--- config.mk ---
export PLATFORM = asap7
export DESIGN_NAME = eusci_baud_tick_gen
export DESIGN_NICKNAME = d
export VERILOG_FILES = /design/src/rtl/eusci_baud_tick_gen.sv
export SDC_FILE = /design/constraint.sdc
export NUM_CORES = 1
export LEC_CHECK = 0
export ABC_CLOCK_PERIOD_IN_PS = 1030
export BUFFER_PORTS_ARGS = -buffer_cell BUFx2_ASAP7_75t_R
export CORE_MARGIN = 1.5
export CORE_UTILIZATION = 30
export CORNER = BC
export DETAILED_ROUTE_END_ITERATION = 10
export GPL_ROUTABILITY_DRIVEN = 0
export SYNTH_ARGS = -nofsm -noshare
export SYNTH_HDL_FRONTEND = slang
export SYNTH_SLANG_ARGS = --single-unit
--- constraint.sdc ---
# times in ps, capacitances in fF
create_clock -name BRCLK -period 1030 [get_ports BRCLK]
set_input_delay 154.5 -clock BRCLK [delete_from_list [all_inputs] [get_ports BRCLK]]
set_output_delay 154.5 -clock BRCLK [all_outputs]
set_load 1 [all_outputs]
--- src/rtl/eusci_baud_tick_gen.sv ---
// eusci_baud_tick_gen
// Single-clock baud-rate generator for the eUSCI_A UART path. It produces
// one-cycle strobes in the BRCLK domain: an oversample tick, a mid-bit tick
// and an end-of-bit tick, plus the modulation bit index used by the shift
// engines.
//
// Optional feature macro: EUSCI_BRG_MOD2_EN
//    defined     - second-stage modulation (wUCBRSx indexed by BitIdx) adds
//                  one extra cycle to selected bit periods.
//    not defined - second-stage modulation contributes nothing and wUCBRSx
//                  is ignored; BitIdx still counts for the shift engines.
module eusci_baud_tick_gen #(
   parameter int CNT_W = 16
) (
   input  logic             BRCLK,
   input  logic             RST,
   input  logic             UCABEN,
   input  logic [CNT_W-1:0] wUC0BRx,
   input  logic [3:0]       wUCBRFx,
   input  logic [7:0]       wUCBRSx,
   input  logic             wUCOS16,
   input  logic             Resync,
   output logic             SampleTick,
   output logic             HalfTick,
   output logic             BitTick,
   output logic [2:0]       BitIdx
);

   // Period arithmetic needs one extra bit: N plus two modulation cycles
   // can exceed the prescaler range.
   localparam int PW = CNT_W + 1;
   localparam logic [PW-1:0] ONE  = PW'(1);
   localparam logic [PW-1:0] ZERO = '0;

   // Registered state
   logic [PW-1:0] pre_cnt_q;
   logic [PW-1:0] pre_cnt_d;
   logic [3:0]    os_idx_q;
   logic [3:0]    os_idx_d;
   logic [2:0]    bit_idx_q;
   logic [2:0]    bit_idx_d;

   // Modulation and period terms
   logic [15:0]   brf_pat;
   logic          m1;
   logic          m2;
   logic          m2_os;
   logic [PW-1:0] n_eff;
   logic [PW-1:0] lf_period;
   logic [PW-1:0] os_period;
   logic [PW-1:0] lf_last;
   logic [PW-1:0] os_last;
   logic [PW-1:0] lf_mid;

   // Decoded conditions
   logic          run;
   logic          lf_wrap;
   logic          lf_half;
   logic          os_wrap;
   logic          os_at_mid;
   logic          os_at_end;

   // First-stage modulation patterns, one per UCBRFx value. Bit 15 is
   // consumed at OsIdx 0, bit 0 at OsIdx 15.
   function automatic logic [15:0] brf_lookup(input logic [3:0] sel);
      logic [15:0] pat;
      pat = 16'h0000;
      case (sel)
         4'h0:    pat = 16'h0000;
         4'h1:    pat = 16'h4000;
         4'h2:    pat = 16'h4001;
         4'h3:    pat = 16'h6001;
         4'h4:    pat = 16'h6003;
         4'h5:    pat = 16'h7003;
         4'h6:    pat = 16'h7007;
         4'h7:    pat = 16'h7807;
         4'h8:    pat = 16'h780F;
         4'h9:    pat = 16'h7C0F;
         4'hA:    pat = 16'h7C1F;
         4'hB:    pat = 16'h7E1F;
         4'hC:    pat = 16'h7E3F;
         4'hD:    pat = 16'h7F3F;
         4'hE:    pat = 16'h7F7F;
         4'hF:    pat = 16'h7FFF;
         default: pat = 16'h0000;
      endcase
      return pat;
   endfunction

`ifdef EUSCI_BRG_MOD2_EN
   // Second-stage modulation: the BRS pattern is walked MSB first, one bit
   // per bit period, so BitIdx 0 selects wUCBRSx[7].
   always_comb begin
      m2 = wUCBRSx[3'd7 - bit_idx_q];
   end
`else
   // Second-stage modulation compiled out; the pattern input is only
   // reduced here so the unused port stays visibly consumed.
   logic unused_brs;

   always_comb begin
      m2         = 1'b0;
      unused_brs = ^wUCBRSx;
   end
`endif

   // First-stage modulation bit for the current oversample slot.
   always_comb begin
      brf_pat = brf_lookup(wUCBRFx);
      m1      = brf_pat[4'd15 - os_idx_q];
   end

   // Bit and sample periods from the live register fields; N=0 behaves as
   // N=1 so the counter always has a reachable terminal value.
   always_comb begin
      n_eff = {1'b0, wUC0BRx};
      if (wUC0BRx == '0) begin
         n_eff = ONE;
      end
      m2_os     = m2 & (os_idx_q == 4'd15);
      lf_period = n_eff + {{(PW-1){1'b0}}, m2};
      os_period = n_eff + {{(PW-1){1'b0}}, m1} + {{(PW-1){1'b0}}, m2_os};
      lf_last   = lf_period - ONE;
      os_last   = os_period - ONE;
      lf_mid    = (lf_period >> 1) - ONE;
   end

   // Terminal and midpoint decodes. The >= compare lets a shrinking period
   // wrap on the very next cycle instead of running the counter around.
   always_comb begin
      run       = UCABEN & ~RST & ~Resync;
      lf_wrap   = (pre_cnt_q >= lf_last);
      lf_half   = (lf_period == ONE) ? lf_wrap : (pre_cnt_q == lf_mid);
      os_wrap   = (pre_cnt_q >= os_last);
      os_at_mid = (os_idx_q == 4'd7);
      os_at_end = (os_idx_q == 4'd15);
   end

   // Tick outputs: combinational decode of registered state, forced low
   // whenever the generator is disabled, in reset or being resynchronised.
   always_comb begin
      SampleTick = 1'b0;
      HalfTick   = 1'b0;
      BitTick    = 1'b0;
      if (run) begin
         if (wUCOS16) begin
            SampleTick = os_wrap;
            HalfTick   = os_wrap & os_at_mid;
            BitTick    = os_wrap & os_at_end;
         end else begin
            HalfTick   = lf_half;
            BitTick    = lf_wrap;
         end
      end
   end

   // Next-state: disable and resync both clear all timing state; otherwise
   // count toward the active terminal and advance the indices on a wrap.
   always_comb begin
      pre_cnt_d = pre_cnt_q;
      os_idx_d  = os_idx_q;
      bit_idx_d = bit_idx_q;
      if (!UCABEN || Resync) begin
         pre_cnt_d = ZERO;
         os_idx_d  = 4'd0;
         bit_idx_d = 3'd0;
      end else if (wUCOS16) begin
         if (os_wrap) begin
            pre_cnt_d = ZERO;
            os_idx_d  = os_idx_q + 4'd1;
            if (os_at_end) begin
               bit_idx_d = bit_idx_q + 3'd1;
            end
         end else begin
            pre_cnt_d = pre_cnt_q + ONE;
         end
      end else begin
         if (lf_wrap) begin
            pre_cnt_d = ZERO;
            bit_idx_d = bit_idx_q + 3'd1;
         end else begin
            pre_cnt_d = pre_cnt_q + ONE;
         end
      end
   end

   // State registers with synchronous active-high reset.
   always_ff @(posedge BRCLK) begin
      if (RST) begin
         pre_cnt_q <= ZERO;
         os_idx_q  <= 4'd0;
         bit_idx_q <= 3'd0;
      end else begin
         pre_cnt_q <= pre_cnt_d;
         os_idx_q  <= os_idx_d;
         bit_idx_q <= bit_idx_d;
      end
   end

   // The bit index is architectural state visible to the shift engines.
   always_comb begin
      BitIdx = bit_idx_q;
   end

endmodule

Word-level counts from Yosys, hierarchy flattened
Memories as Yosys holds them, arrays and structs flattened.
Index checks and enable logic that the tools add are counted.
Widths: inputs -> output; s select.
Word-level totals
  output and inout port bits: 6
  register bits after elaboration: 24
  memories kept: 1
  word-level logic and storage cells: 51
  memory bits (read-only): 240
  input bits: 33
Operators by class
  magnitude comparators: 3
  $add $sub $neg: 8
  bitwise gates (word level): 6
  equal/unequal tests: 6
  multiplexer cells: 17
  reductions and logical operators: 7
Memory list
  (no name shown): words 16, width 15, rd ports 1, clocked after memory_dff 0, wr ports 0, line 68  | case (sel)
Operator list (count)
  $mux 17: 3
  $ge 17x17->1: 2
  $sub 17x1->17 const B: 2
  $add 17x1->17: 1
  $add 17x1->17 const B: 1
  $eq 17x1->1 const B: 1
  $eq 17x17->1: 1
  $sub 16x1->17 const B: 1
  $logic_not 16->1: 1
  $mux 16: 1
  $mux 3: 4
  $mux 1: 8
  $lt 4x5->1 const B: 1
  $add 4x1->4 const B: 1
  $and 1x1->1: 4
  $bmux 1 s4: 1
  $eq 4x3->1 const B: 1
  $eq 4x4->1 const B: 1
  $ne 2x1->1 const B: 2
  $sub 4x4->4 const A: 1
  $add 3x1->3 const B: 1
  $reduce_and 3->1: 1
  $not 1->1: 2
  $reduce_and 2->1: 1
  4 further kinds: 4

Logic depth before layout (Yosys ltp)
Gate-level depths: netlist of run 1.
  word-level depth: 9
  depth in mapped cells: 16
  depth with buffers taken out: 12

Worst setup path before layout of run 1
OpenSTA, ideal clock, no wires.
  path type: input to output
  start point: input port wUCBRFx[3]
  end point: output port BitTick
  cell stages on the path: 14
  path buffers: 2
  arrival time: 478.9 ps
  path slack: 396.6 ps
  data required time: 875.5 ps
  cells stage by stage: BUFx3 -> OA211x2 -> AOI211x1 -> AO32x1 -> BUFx2 -> AOI22x1 -> OR4x1 -> AO33x2 -> OR4x1 -> OR4x1 -> OR4x1 -> AO211x2 -> NAND2x1 -> AND2x2
Between the ends
  word-level cells in the longest chain between the ends: 9
RTL lines
  from (decl): line 19  | input logic [3:0] wUCBRFx,
  $mem_v2 16x15
  $bmux 1 s4: line 110  | m1 = brf_pat[4'd15 - os_idx_q];
  $mux 1 (not written as such): line 110
  $add 17x1->17: line 122  | os_period = n_eff + {{(PW-1){1'b0}}, m1} + {{(PW-1){1'b0}}, m2_os};
  $sub 17x1->17: line 124  | os_last = os_period - ONE;
  $ge 17x17->1: line 134  | os_wrap = (pre_cnt_q >= os_last);
  $and 1x1->1: line 149  | BitTick = os_wrap & os_at_end;
  $mux 1: line 146  | if (wUCOS16) begin
  $mux 1: line 145  | if (run) begin
  to (decl): line 25  | output logic BitTick,
Every way passes these cells. The select of a mux whose other input is x is not followed.

Worst setup path after layout of run 1
  start point: input port wUCBRFx[2]
  end point: output port HalfTick
Between the ends
  word-level cells in the longest chain between the ends: 9
RTL lines
  $mem_v2 16x15
  $bmux 1 s4: line 110
  $mux 1 (not written as such): line 110
  $add 17x1->17: line 122
  $sub 17x1->17: line 124
  $ge 17x17->1: line 134
  $and 1x1->1: line 148  | HalfTick = os_wrap & os_at_mid;
  $mux 1: line 146
  $mux 1: line 145
  to (decl): line 24  | output logic HalfTick,
Every way passes these cells. The select of a mux whose other input is x is not followed.

==> impl_metrics.env, run 1 <==
export IMPL_outcome="finished clean"
export IMPL_placed_area_um2=53.3
export IMPL_drt_pass1_iter_count=4
export IMPL_cts_hold_buf=0
export IMPL_synth_nets=474
export IMPL_drc=0
export IMPL_drv_cap=0
export IMPL_async_flop_share_pct=0
export IMPL_p_leak_nw=34.7
export IMPL_portBuffers=30
export IMPL_final_util_pct=31.8
export IMPL_period_minus_slack_ps=711
export IMPL_die_x_um=16.1
export IMPL_fillCellCount=818
export IMPL_grt_ovfl_total=0
export IMPL_wl_per_cell_um=2.02
export IMPL_fin_hold_ws_ps=52.3
export IMPL_cts_tree="done"
export IMPL_cts_buffers=3
export IMPL_hpwl_um=844
export IMPL_arrival_ps=556
export IMPL_final_cell_mix="XNOR2x2, OR3x1, BUFx2"
export IMPL_drtIter0Drc=115
export IMPL_ys_ff_latch=23
export IMPL_pre_cts_ws_ps=323
export IMPL_synth_comb_area_leader="simple AND/OR/NAND/NOR gates"
export IMPL_synth_warnings=1
export IMPL_tightestPinTransition_ps=120
export IMPL_synth_compound_area_share_pct=31.6
export IMPL_relSlewSlack_pct=62.4
export IMPL_grt_max_degree=18
export IMPL_coreArea_um2=169
export IMPL_rows=48
export IMPL_hold_path_depth=2
export IMPL_reg2reg_depth=11
export IMPL_grt_pass1_wl_um=1700
export IMPL_cp_data_required_time_ps=876
export IMPL_design_area_um2=53.9
export IMPL_h_tree_depth=1
export IMPL_area_delta_synth_final_pct=4.32
export IMPL_drtAntennaViolNets=0
export IMPL_synth_cell_type_count=45
export IMPL_cts_resized=0
export IMPL_cts_setup_buffers=0
export IMPL_die_y_um=16.1
export IMPL_yosys_area_top_type="DFFHQNx1"
export IMPL_p_per_area_mw_per_mm2=1590
export IMPL_syn_area_per_cell_um2=0.117
export IMPL_io_pins=39
export IMPL_criticalPathCategory="in -> out"
export IMPL_fin_setup_tns_ps=0
export IMPL_clockBufferDepth=2
export IMPL_hold_viol=0
export IMPL_yosysSeqAreaShare_pct=13.0
export IMPL_hold_path_class="reg -> reg"
export IMPL_setup_violations=0
export IMPL_crit_fanout=16
export IMPL_initial_core_util_pct=30.5
export IMPL_finalCritPeriodShare_pct=69.0
export IMPL_max_vdd_ir_drop_mv=0.361
export IMPL_die_area_um2=260
export IMPL_syn_area_um2=51.6
export IMPL_synthTopCellsByArea="DFFHQNx1, XNOR2x2, OR3x1"
export IMPL_netlist_area_leader_share_pct=13.0
export IMPL_report_final_slew_viol_count=0
export IMPL_synth_top_flop_cell="DFFHQNx1"
export IMPL_routed_via_density=7.33
export IMPL_mostFrequentLayoutCell="XNOR2x2"
export IMPL_antennaDiodeCount=0
export IMPL_synthAdderAreaFrac_pct=1.78
export IMPL_num_vias=3914
export IMPL_grt_pass1_vias=3544
export IMPL_clock_root_buffer="BUFx4"
export IMPL_critPathLaunchType="input port"
export IMPL_timing_fmax_mhz=1410
export IMPL_clk_latency_ps=43
export IMPL_synth_xor_area_share_pct=13.0
export IMPL_cp_end_kind="primary output"
export IMPL_grt_use_total_pct=4.80
export IMPL_finalWirelength_um=1080
export IMPL_regArea_um2=6.71
export IMPL_yosys_area_share_simple_pct=31.7
export IMPL_finClkSkew_ps=4.33
export IMPL_numClockSinks=23
export IMPL_setup_ws_ps=319
export IMPL_rsz0062_at_grt="no"
export IMPL_drive_gt1_share_pct=42.9
export IMPL_netlist_instances=441
export IMPL_path_clk_slew_ps=20
export IMPL_multiInputGateArea_um2=40.3
export IMPL_fin_nets=472
state kept, by name, indices dropped and copies added (netlist names):
name	flops
pre_cnt_q	16
os_idx_q	4
BitIdx	3
routing by layer:
layer	GRT usage [%]	vias to the layer above	routed length, um
M1	-	1592	-
M2	11.6	2153	473
M3	9.70	150	520
M4	0.583	19	55
M5	1.17	0	28
M6	0	0	0
M7	0	-	0
power by group:
part           total, mW  switching, mW  leakage [nW]  internal, mW
combinational     0.0266         0.0128          30.5        0.0137
clock             0.0253         0.0117         0.457        0.0136
sequential        0.0337       0.000249          3.79        0.0335
cell type report:
cell class                      count  area share [%]
Sequential cell                    23            12.4
Clock buffer                        4            1.00
Tap cell                           96            5.20
Timing Repair Buffer               30            4.06
Inverter                           29            2.44
Multi-Input combinational cell    352            74.9
through the flow:
step / cells / total power, mW
final: 534 / 0.0856
after global routing: 534 / 0.0876
after CTS: 534 / 0.0857
after detailed placement: 530 / 0.0615
after global placement: 530 / 0.0613
after floorplan: 441 / 0.0585
cells by family after synthesis:
logic type | count (synthesis)
and+or+nand+nor | 176
xor gates and xnor gates | 42
AOI/OAI and AO/OA | 127
DFF | 23
buffers and inverters | 66
adders and majority gates | 7
cell usage after synthesis, types with 12 or more instances:
master / count
AO21x1: 25
AND3x1: 25
DFFHQNx1: 23
XNOR2x2: 31
AND2x2: 25
OR3x1: 30
OR4x1: 15
INVx1: 28
NOR2x1: 15
OA21x2: 23
NAND2x1: 22
OA211x2: 12
BUFx2: 24
OR2x2: 20
worst max-delay path, cell delays in order:
cell	delay, ps
BUFx2	21
OA211x2	32
AOI211x1	40
AOI22x1	62
OR4x1	43
AO33x2	36
OR4x1	26
OR4x1	28
OR4x1	37
AO21x2	28
OAI22x1	11
AND2x2	17
BUFx2	13
worst paths after layout:
check                           start                       to  slack, ps
max                        wUCBRFx[2]                 HalfTick        319
max reg2reg  os_idx_q[0]$_SDFFE_PP0P_  pre_cnt_q[7]$_SDFF_PP0_        570
min reg2reg    BitIdx[1]$_SDFFE_PP0P_   BitIdx[1]$_SDFFE_PP0P_         52
min            BitIdx[1]$_SDFFE_PP0P_   BitIdx[1]$_SDFFE_PP0P_         52
Power figures use the tool's default switching activity.
==> run 2, diff against run 1 <==
Settings changed: ABC_CLOCK_PERIOD_IN_PS 1030 to 599.
Clock period 1030 ps to 599 ps, I/O delays scaled along.
==> run 2 against run 1 <==
  * Total power up 73%
  * Register-to-register slack lost 410 ps
  * Worst setup slack got worse by 290 ps
  * Wire length up 3.3%
  * Critical path type is now reg -> out
  * Global-route usage increased by 0.24 points
  * Worst hold slack gained 1.4 ps
  * Largest cell class unchanged
  * Non-clock buffer count increased by 6
  * Highest routed layer unchanged
==> impl_metrics.env, run 2 (synthesis gave the netlist of run 1 again) <==
export IMPL_worstHoldStart="BitIdx[0]$_SDFFE_PP0P_"
export IMPL_cts_resized=0
export IMPL_p_int_mw=0.105
export IMPL_finClkSkew_ps=2.49
export IMPL_setup_violations=0
export IMPL_hold_path_depth=2
export IMPL_die_x_um=16.1
export IMPL_numClockSinks=23
export IMPL_routed_via_density=7.49
export IMPL_tightestPinTransition_ps=100
export IMPL_largest_reg_flops=16
export IMPL_drtIter0Drc=106
export IMPL_timing_fmax_mhz=1770
export IMPL_period_minus_slack_ps=565
export IMPL_reg2reg_to="pre_cnt_q[7]$_SDFF_PP0_"
export IMPL_h_tree_depth=1
export IMPL_hpwl_um=879
export IMPL_drt_pass1_iter_count=4
export IMPL_cts_hold_buf=0
export IMPL_drtAntennaViolNets=0
export IMPL_cp_data_required_time_ps=509
export IMPL_final_cell_mix="XNOR2x2, OR3x1, BUFx2"
export IMPL_report_final_slew_viol_count=0
export IMPL_cts_tree="done"
export IMPL_clk_latency_ps=42
export IMPL_grt_max_degree=17
export IMPL_worstPathCellList="NOR2x1, AO221x1, AO32x1, AO22x1, AO31x2, AO33x2, OR4x1, OR4x1, OR4x1, AO211x2, NAND2x1, AND2x2, BUFx2"
export IMPL_fin_setup_tns_ps=0
export IMPL_num_vias=4044
export IMPL_clock_root_buffer="BUFx4"
export IMPL_portBuffers=30
export IMPL_io_pins=39
export IMPL_die_area_um2=260
export IMPL_critical_path_depth=13
export IMPL_hold_viol=0
export IMPL_grt_pass1_vias=3674
export IMPL_finalWirelength_um=1110
export IMPL_reg2reg_depth=11
export IMPL_initial_core_util_pct=30.5
export IMPL_clockBufferDepth=2
export IMPL_cts_setup_buffers=0
export IMPL_fin_hold_ws_ps=53.6
export IMPL_rows=48
export IMPL_crit_slowest_cell="DFFHQNx1"
export IMPL_power_frac_seq_pct=39.1
export IMPL_finalCritPeriodShare_pct=94.4
export IMPL_mostFrequentLayoutCell="XNOR2x2"
export IMPL_outcome="finished clean"
export IMPL_cp_end_kind="primary output"
export IMPL_rsz0062_at_grt="no"
export IMPL_critPathBufInv=1
export IMPL_hold_path_class="reg -> reg"
export IMPL_p_leak_nw=35.4
export IMPL_drc=0
export IMPL_criticalPathCategory="reg -> out"
export IMPL_largest_register="pre_cnt_q"
export IMPL_grt_use_total_pct=5.04
export IMPL_wl_per_cell_um=2.06
export IMPL_die_y_um=16.1
export IMPL_cpPeakStageDelay_ps=67
export IMPL_grt_pass1_wl_um=1780
export IMPL_path_delay_family="compound AO/OA/AOI/OAI gates"
export IMPL_p_sw_mw=0.0434
export IMPL_r2r_start="os_idx_q[0]$_SDFFE_PP0P_"
export IMPL_drive_gt1_share_pct=43.7
export IMPL_timing_reg2reg_setup_slack_ps=161
export IMPL_grt_ovfl_total=0
export IMPL_area_delta_synth_final_pct=5.34
export IMPL_max_vdd_ir_drop_mv=0.640
export IMPL_coreArea_um2=169
export IMPL_critPathLaunchType="flop"
export IMPL_crit_fanout=15
export IMPL_relSlewSlack_pct=68.7
export IMPL_switching_share_pct=29.2
export IMPL_drv_cap=0
export IMPL_path_clk_slew_ps=21
export IMPL_p_per_area_mw_per_mm2=2730
export IMPL_min_to="BitIdx[1]$_SDFFE_PP0P_"
export IMPL_cts_buffers=3
export IMPL_antennaDiodeCount=0
export IMPL_crit_top_cell="OR4x1"
export IMPL_combPwrFrac_pct=31.2
export IMPL_arrival_ps=475
export IMPL_fin_nets=478
export IMPL_power_frac_clock_pct=29.7
## run 2: cell type report
class | count | area (um^2)
multi-input combinational | 352 | 40.3
inverter | 29 | 1.31
sequential | 23 | 6.71
fill | 792 | 115
clock buffer | 4 | 0.539
tap | 96 | 2.80
timing repair buffer | 36 | 2.71
## run 2: worst max path at each step
stage / from / endpoint / slack (ps)
2_1_floorplan: wUCBRFx[3] / BitTick / 95
3_3_place_gp: wUCBRFx[3] / HalfTick / 41
3_5_place_dp: wUCBRFx[3] / HalfTick / 41
4_1_cts: os_idx_q[0]$_SDFFE_PP0P_ / HalfTick / 37
5_1_grt: os_idx_q[0]$_SDFFE_PP0P_ / HalfTick / 20
6_report: os_idx_q[0]$_SDFFE_PP0P_ / BitTick / 34
## run 2: per-stage QoR
step                      setup slack, ps  util (%)  power [mW]  area (um^2)  instances
after detailed placement             41.1      31.8       0.107         53.9        536
after global placement               41.4      31.8       0.106         53.9        536
after CTS                            36.7      32.1       0.149         54.4        540
after floorplan                      94.9         -       0.101         51.6        441
after global routing                 20.4      32.1       0.152         54.4        540
final                                33.8      32.1       0.148         54.4        540
## run 2: worst register-to-register path, delay by kind of cell (launching register included)
| kind | cells | stage delay [ps] |
|---|---|---|
| DFF | 1 | 67 |
| AOI/OAI and AO/OA | 6 | 226 |
| and+or+nand+nor | 5 | 146 |
## run 2: layer usage
layer | global-route usage, % | routed length (um)
M7 | 0 | 0
M6 | 0 | 0
M5 | 1.22 | 26
M4 | 0.642 | 68
M3 | 10.2 | 540
M2 | 12.1 | 477
## run 2: power groups by stage
stage / sequential, mW / combinational (mW) / clock (mW)
2_1_floorplan: 0.0600 / 0.0406 / 0
3_3_place_gp: 0.0604 / 0.0457 / 0
3_5_place_dp: 0.0604 / 0.0461 / 0
4_1_cts: 0.0580 / 0.0462 / 0.0444
5_1_grt: 0.0580 / 0.0481 / 0.0464
6_report: 0.0580 / 0.0463 / 0.0440
==> run 3, diff against run 2 <==
Settings changed: CORE_UTILIZATION 30 to 40.
==> run 3 against run 2 <==
  * Via count shrank 0.74%
  * Worst hold slack gained 0.21 ps
  * Global-route usage rose by 1.2 points
  * Worst setup slack better by 1.3 ps
  * Wire length fell by 2.2%
  * Clock power hardly changed
  * Critical endpoint is now HalfTick
  * Largest cell class unchanged
==> impl_metrics.env, run 3 (synthesis gave the netlist of run 1 again) <==
export IMPL_outcome="finished clean"
export IMPL_mostFrequentLayoutCell="XNOR2x2"
export IMPL_fin_hold_ws_ps=53.9
export IMPL_timing_reg2reg_setup_slack_ps=161
export IMPL_finClkSkew_ps=2.51
export IMPL_p_total_mw=0.148
export IMPL_cts_tree="done"
export IMPL_hold_path_class="reg -> reg"
export IMPL_critPathLaunchType="flop"
export IMPL_rows=41
export IMPL_fin_setup_tns_ps=0
export IMPL_final_util_pct=43.0
export IMPL_drtIter0Drc=118
export IMPL_routed_via_density=7.63
export IMPL_finalCritPeriodShare_pct=94.1
export IMPL_setup_violations=0
export IMPL_die_x_um=14.4
export IMPL_pre_cts_ws_ps=40.8
export IMPL_worstPathCellList="NOR2x1, AO221x1, AO32x1, AO22x1, AO31x2, AO33x2, OR4x1, OR4x1, OR4x1, AO21x2, OAI22x1, AND2x2, BUFx2"
export IMPL_drtAntennaViolNets=0
export IMPL_p_per_area_mw_per_mm2=2750
export IMPL_crit_end="HalfTick"
export IMPL_hpwl_um=843
export IMPL_cts_hold_buf=0
export IMPL_critPathBufInv=1
export IMPL_timing_fmax_mhz=1770
export IMPL_report_final_slew_viol_count=0
export IMPL_reg2reg_to="pre_cnt_q[7]$_SDFF_PP0_"
export IMPL_final_cell_mix="XNOR2x2, OR3x1, BUFx2"
export IMPL_multiInputGateArea_um2=40.3
export IMPL_largest_register="pre_cnt_q"
export IMPL_hold_viol=0
export IMPL_clock_root_buffer="BUFx4"
export IMPL_largest_reg_flops=16
export IMPL_rsz0062_at_grt="no"
export IMPL_fillCellCount=680
export IMPL_criticalPathCategory="reg -> out"
export IMPL_clockBufferDepth=2
export IMPL_drive_gt1_share_pct=43.7
export IMPL_cts_setup_buffers=0
export IMPL_path_clk_slew_ps=21
export IMPL_critical_path_depth=13
export IMPL_cts_buffers=3
export IMPL_path_delay_family="compound AO/OA/AOI/OAI gates"
export IMPL_die_area_um2=206
export IMPL_fin_nets=478
export IMPL_crit_start="os_idx_q[0]$_SDFFE_PP0P_"
export IMPL_drc=0
export IMPL_arrival_ps=474
export IMPL_num_vias=4014
export IMPL_cp_end_kind="primary output"
export IMPL_die_y_um=14.4
export IMPL_period_minus_slack_ps=564
export IMPL_wl_per_cell_um=2.07
export IMPL_io_pins=39
export IMPL_clk_latency_ps=42
export IMPL_portBuffers=30
export IMPL_finalWirelength_um=1090
export IMPL_grt_pass1_wl_um=1740
export IMPL_crit_slowest_cell="DFFHQNx1"
export IMPL_grt_max_degree=17
export IMPL_crit_top_cell="OR4x1"
export IMPL_initial_core_util_pct=41.1
export IMPL_cpPeakStageDelay_ps=67
export IMPL_coreArea_um2=126
export IMPL_setup_ws_ps=35.2
export IMPL_tightestPinTransition_ps=100
export IMPL_p_leak_nw=35.4
export IMPL_max_vdd_ir_drop_mv=1.31
export IMPL_grt_ovfl_total=0
export IMPL_regArea_um2=6.71
export IMPL_relSlewSlack_pct=68.7
export IMPL_numClockSinks=23
export IMPL_area_delta_synth_final_pct=4.55
export IMPL_cp_data_required_time_ps=509
export IMPL_crit_fanout=15
export IMPL_h_tree_depth=1
export IMPL_grt_use_total_pct=6.27
export IMPL_reg2reg_depth=11
export IMPL_r2r_start="os_idx_q[0]$_SDFFE_PP0P_"
export IMPL_antennaDiodeCount=0
export IMPL_drv_cap=0
export IMPL_cts_resized=0
export IMPL_grt_pass1_vias=3496
export IMPL_drt_pass1_iter_count=4
run 3: layer usage:
metal / part of all wire, % / vias to the layer above / routed length [um] / track usage (%)
M7: 0 / - / 0 / 0
M2: 43 / 2197 / 470 / 15.7
M5: 1.7 / 0 / 19 / 1.12
M4: 7.3 / 19 / 80 / 1.25
M3: 48 / 194 / 518 / 12.2
M6: 0 / 0 / 0 / 0
M1: - / 1604 / - / -
run 3: final cells by class:
cell class	count	area share (%)
Sequential cell	23	12.4
Inverter	29	2.43
Multi-Input combinational cell	352	74.7
Tap cell	82	4.43
Timing Repair Buffer	36	5.02
Clock buffer	4	0.999
run 3: power breakdown:
part,switching [mW],total [mW],internal (mW)
combinational,0.0223,0.0463,0.0240
sequential,0.000416,0.0580,0.0575
clock,0.0208,0.0442,0.0234
total,0.0435,0.148,0.105
run 3: worst min-delay path by stage:
stage	start	endpoint	slack (ps)	depth (start not counted)
after CTS	BitIdx[0]$_SDFFE_PP0P_	BitIdx[1]$_SDFFE_PP0P_	54	2
after global placement	BitIdx[1]$_SDFFE_PP0P_	BitIdx[1]$_SDFFE_PP0P_	53	2
final	BitIdx[0]$_SDFFE_PP0P_	BitIdx[1]$_SDFFE_PP0P_	54	2
after detailed placement	BitIdx[0]$_SDFFE_PP0P_	BitIdx[1]$_SDFFE_PP0P_	53	2
after global routing	BitIdx[0]$_SDFFE_PP0P_	BitIdx[1]$_SDFFE_PP0P_	56	2
after floorplan	BitIdx[0]$_SDFFE_PP0P_	BitIdx[1]$_SDFFE_PP0P_	52	2
run 3: tightest hold or removal path, stage by stage (launching register included):
cell	delay, ps
DFFHQNx1	44
AOI21x1	7
OA21x2	16
run 3: stage by stage:
step	std cells	cell area, um^2
floorplan	441	51.6
global placement	522	53.5
detailed placement	522	53.5
CTS	526	54.0
global route	526	54.0
finish	526	54.0
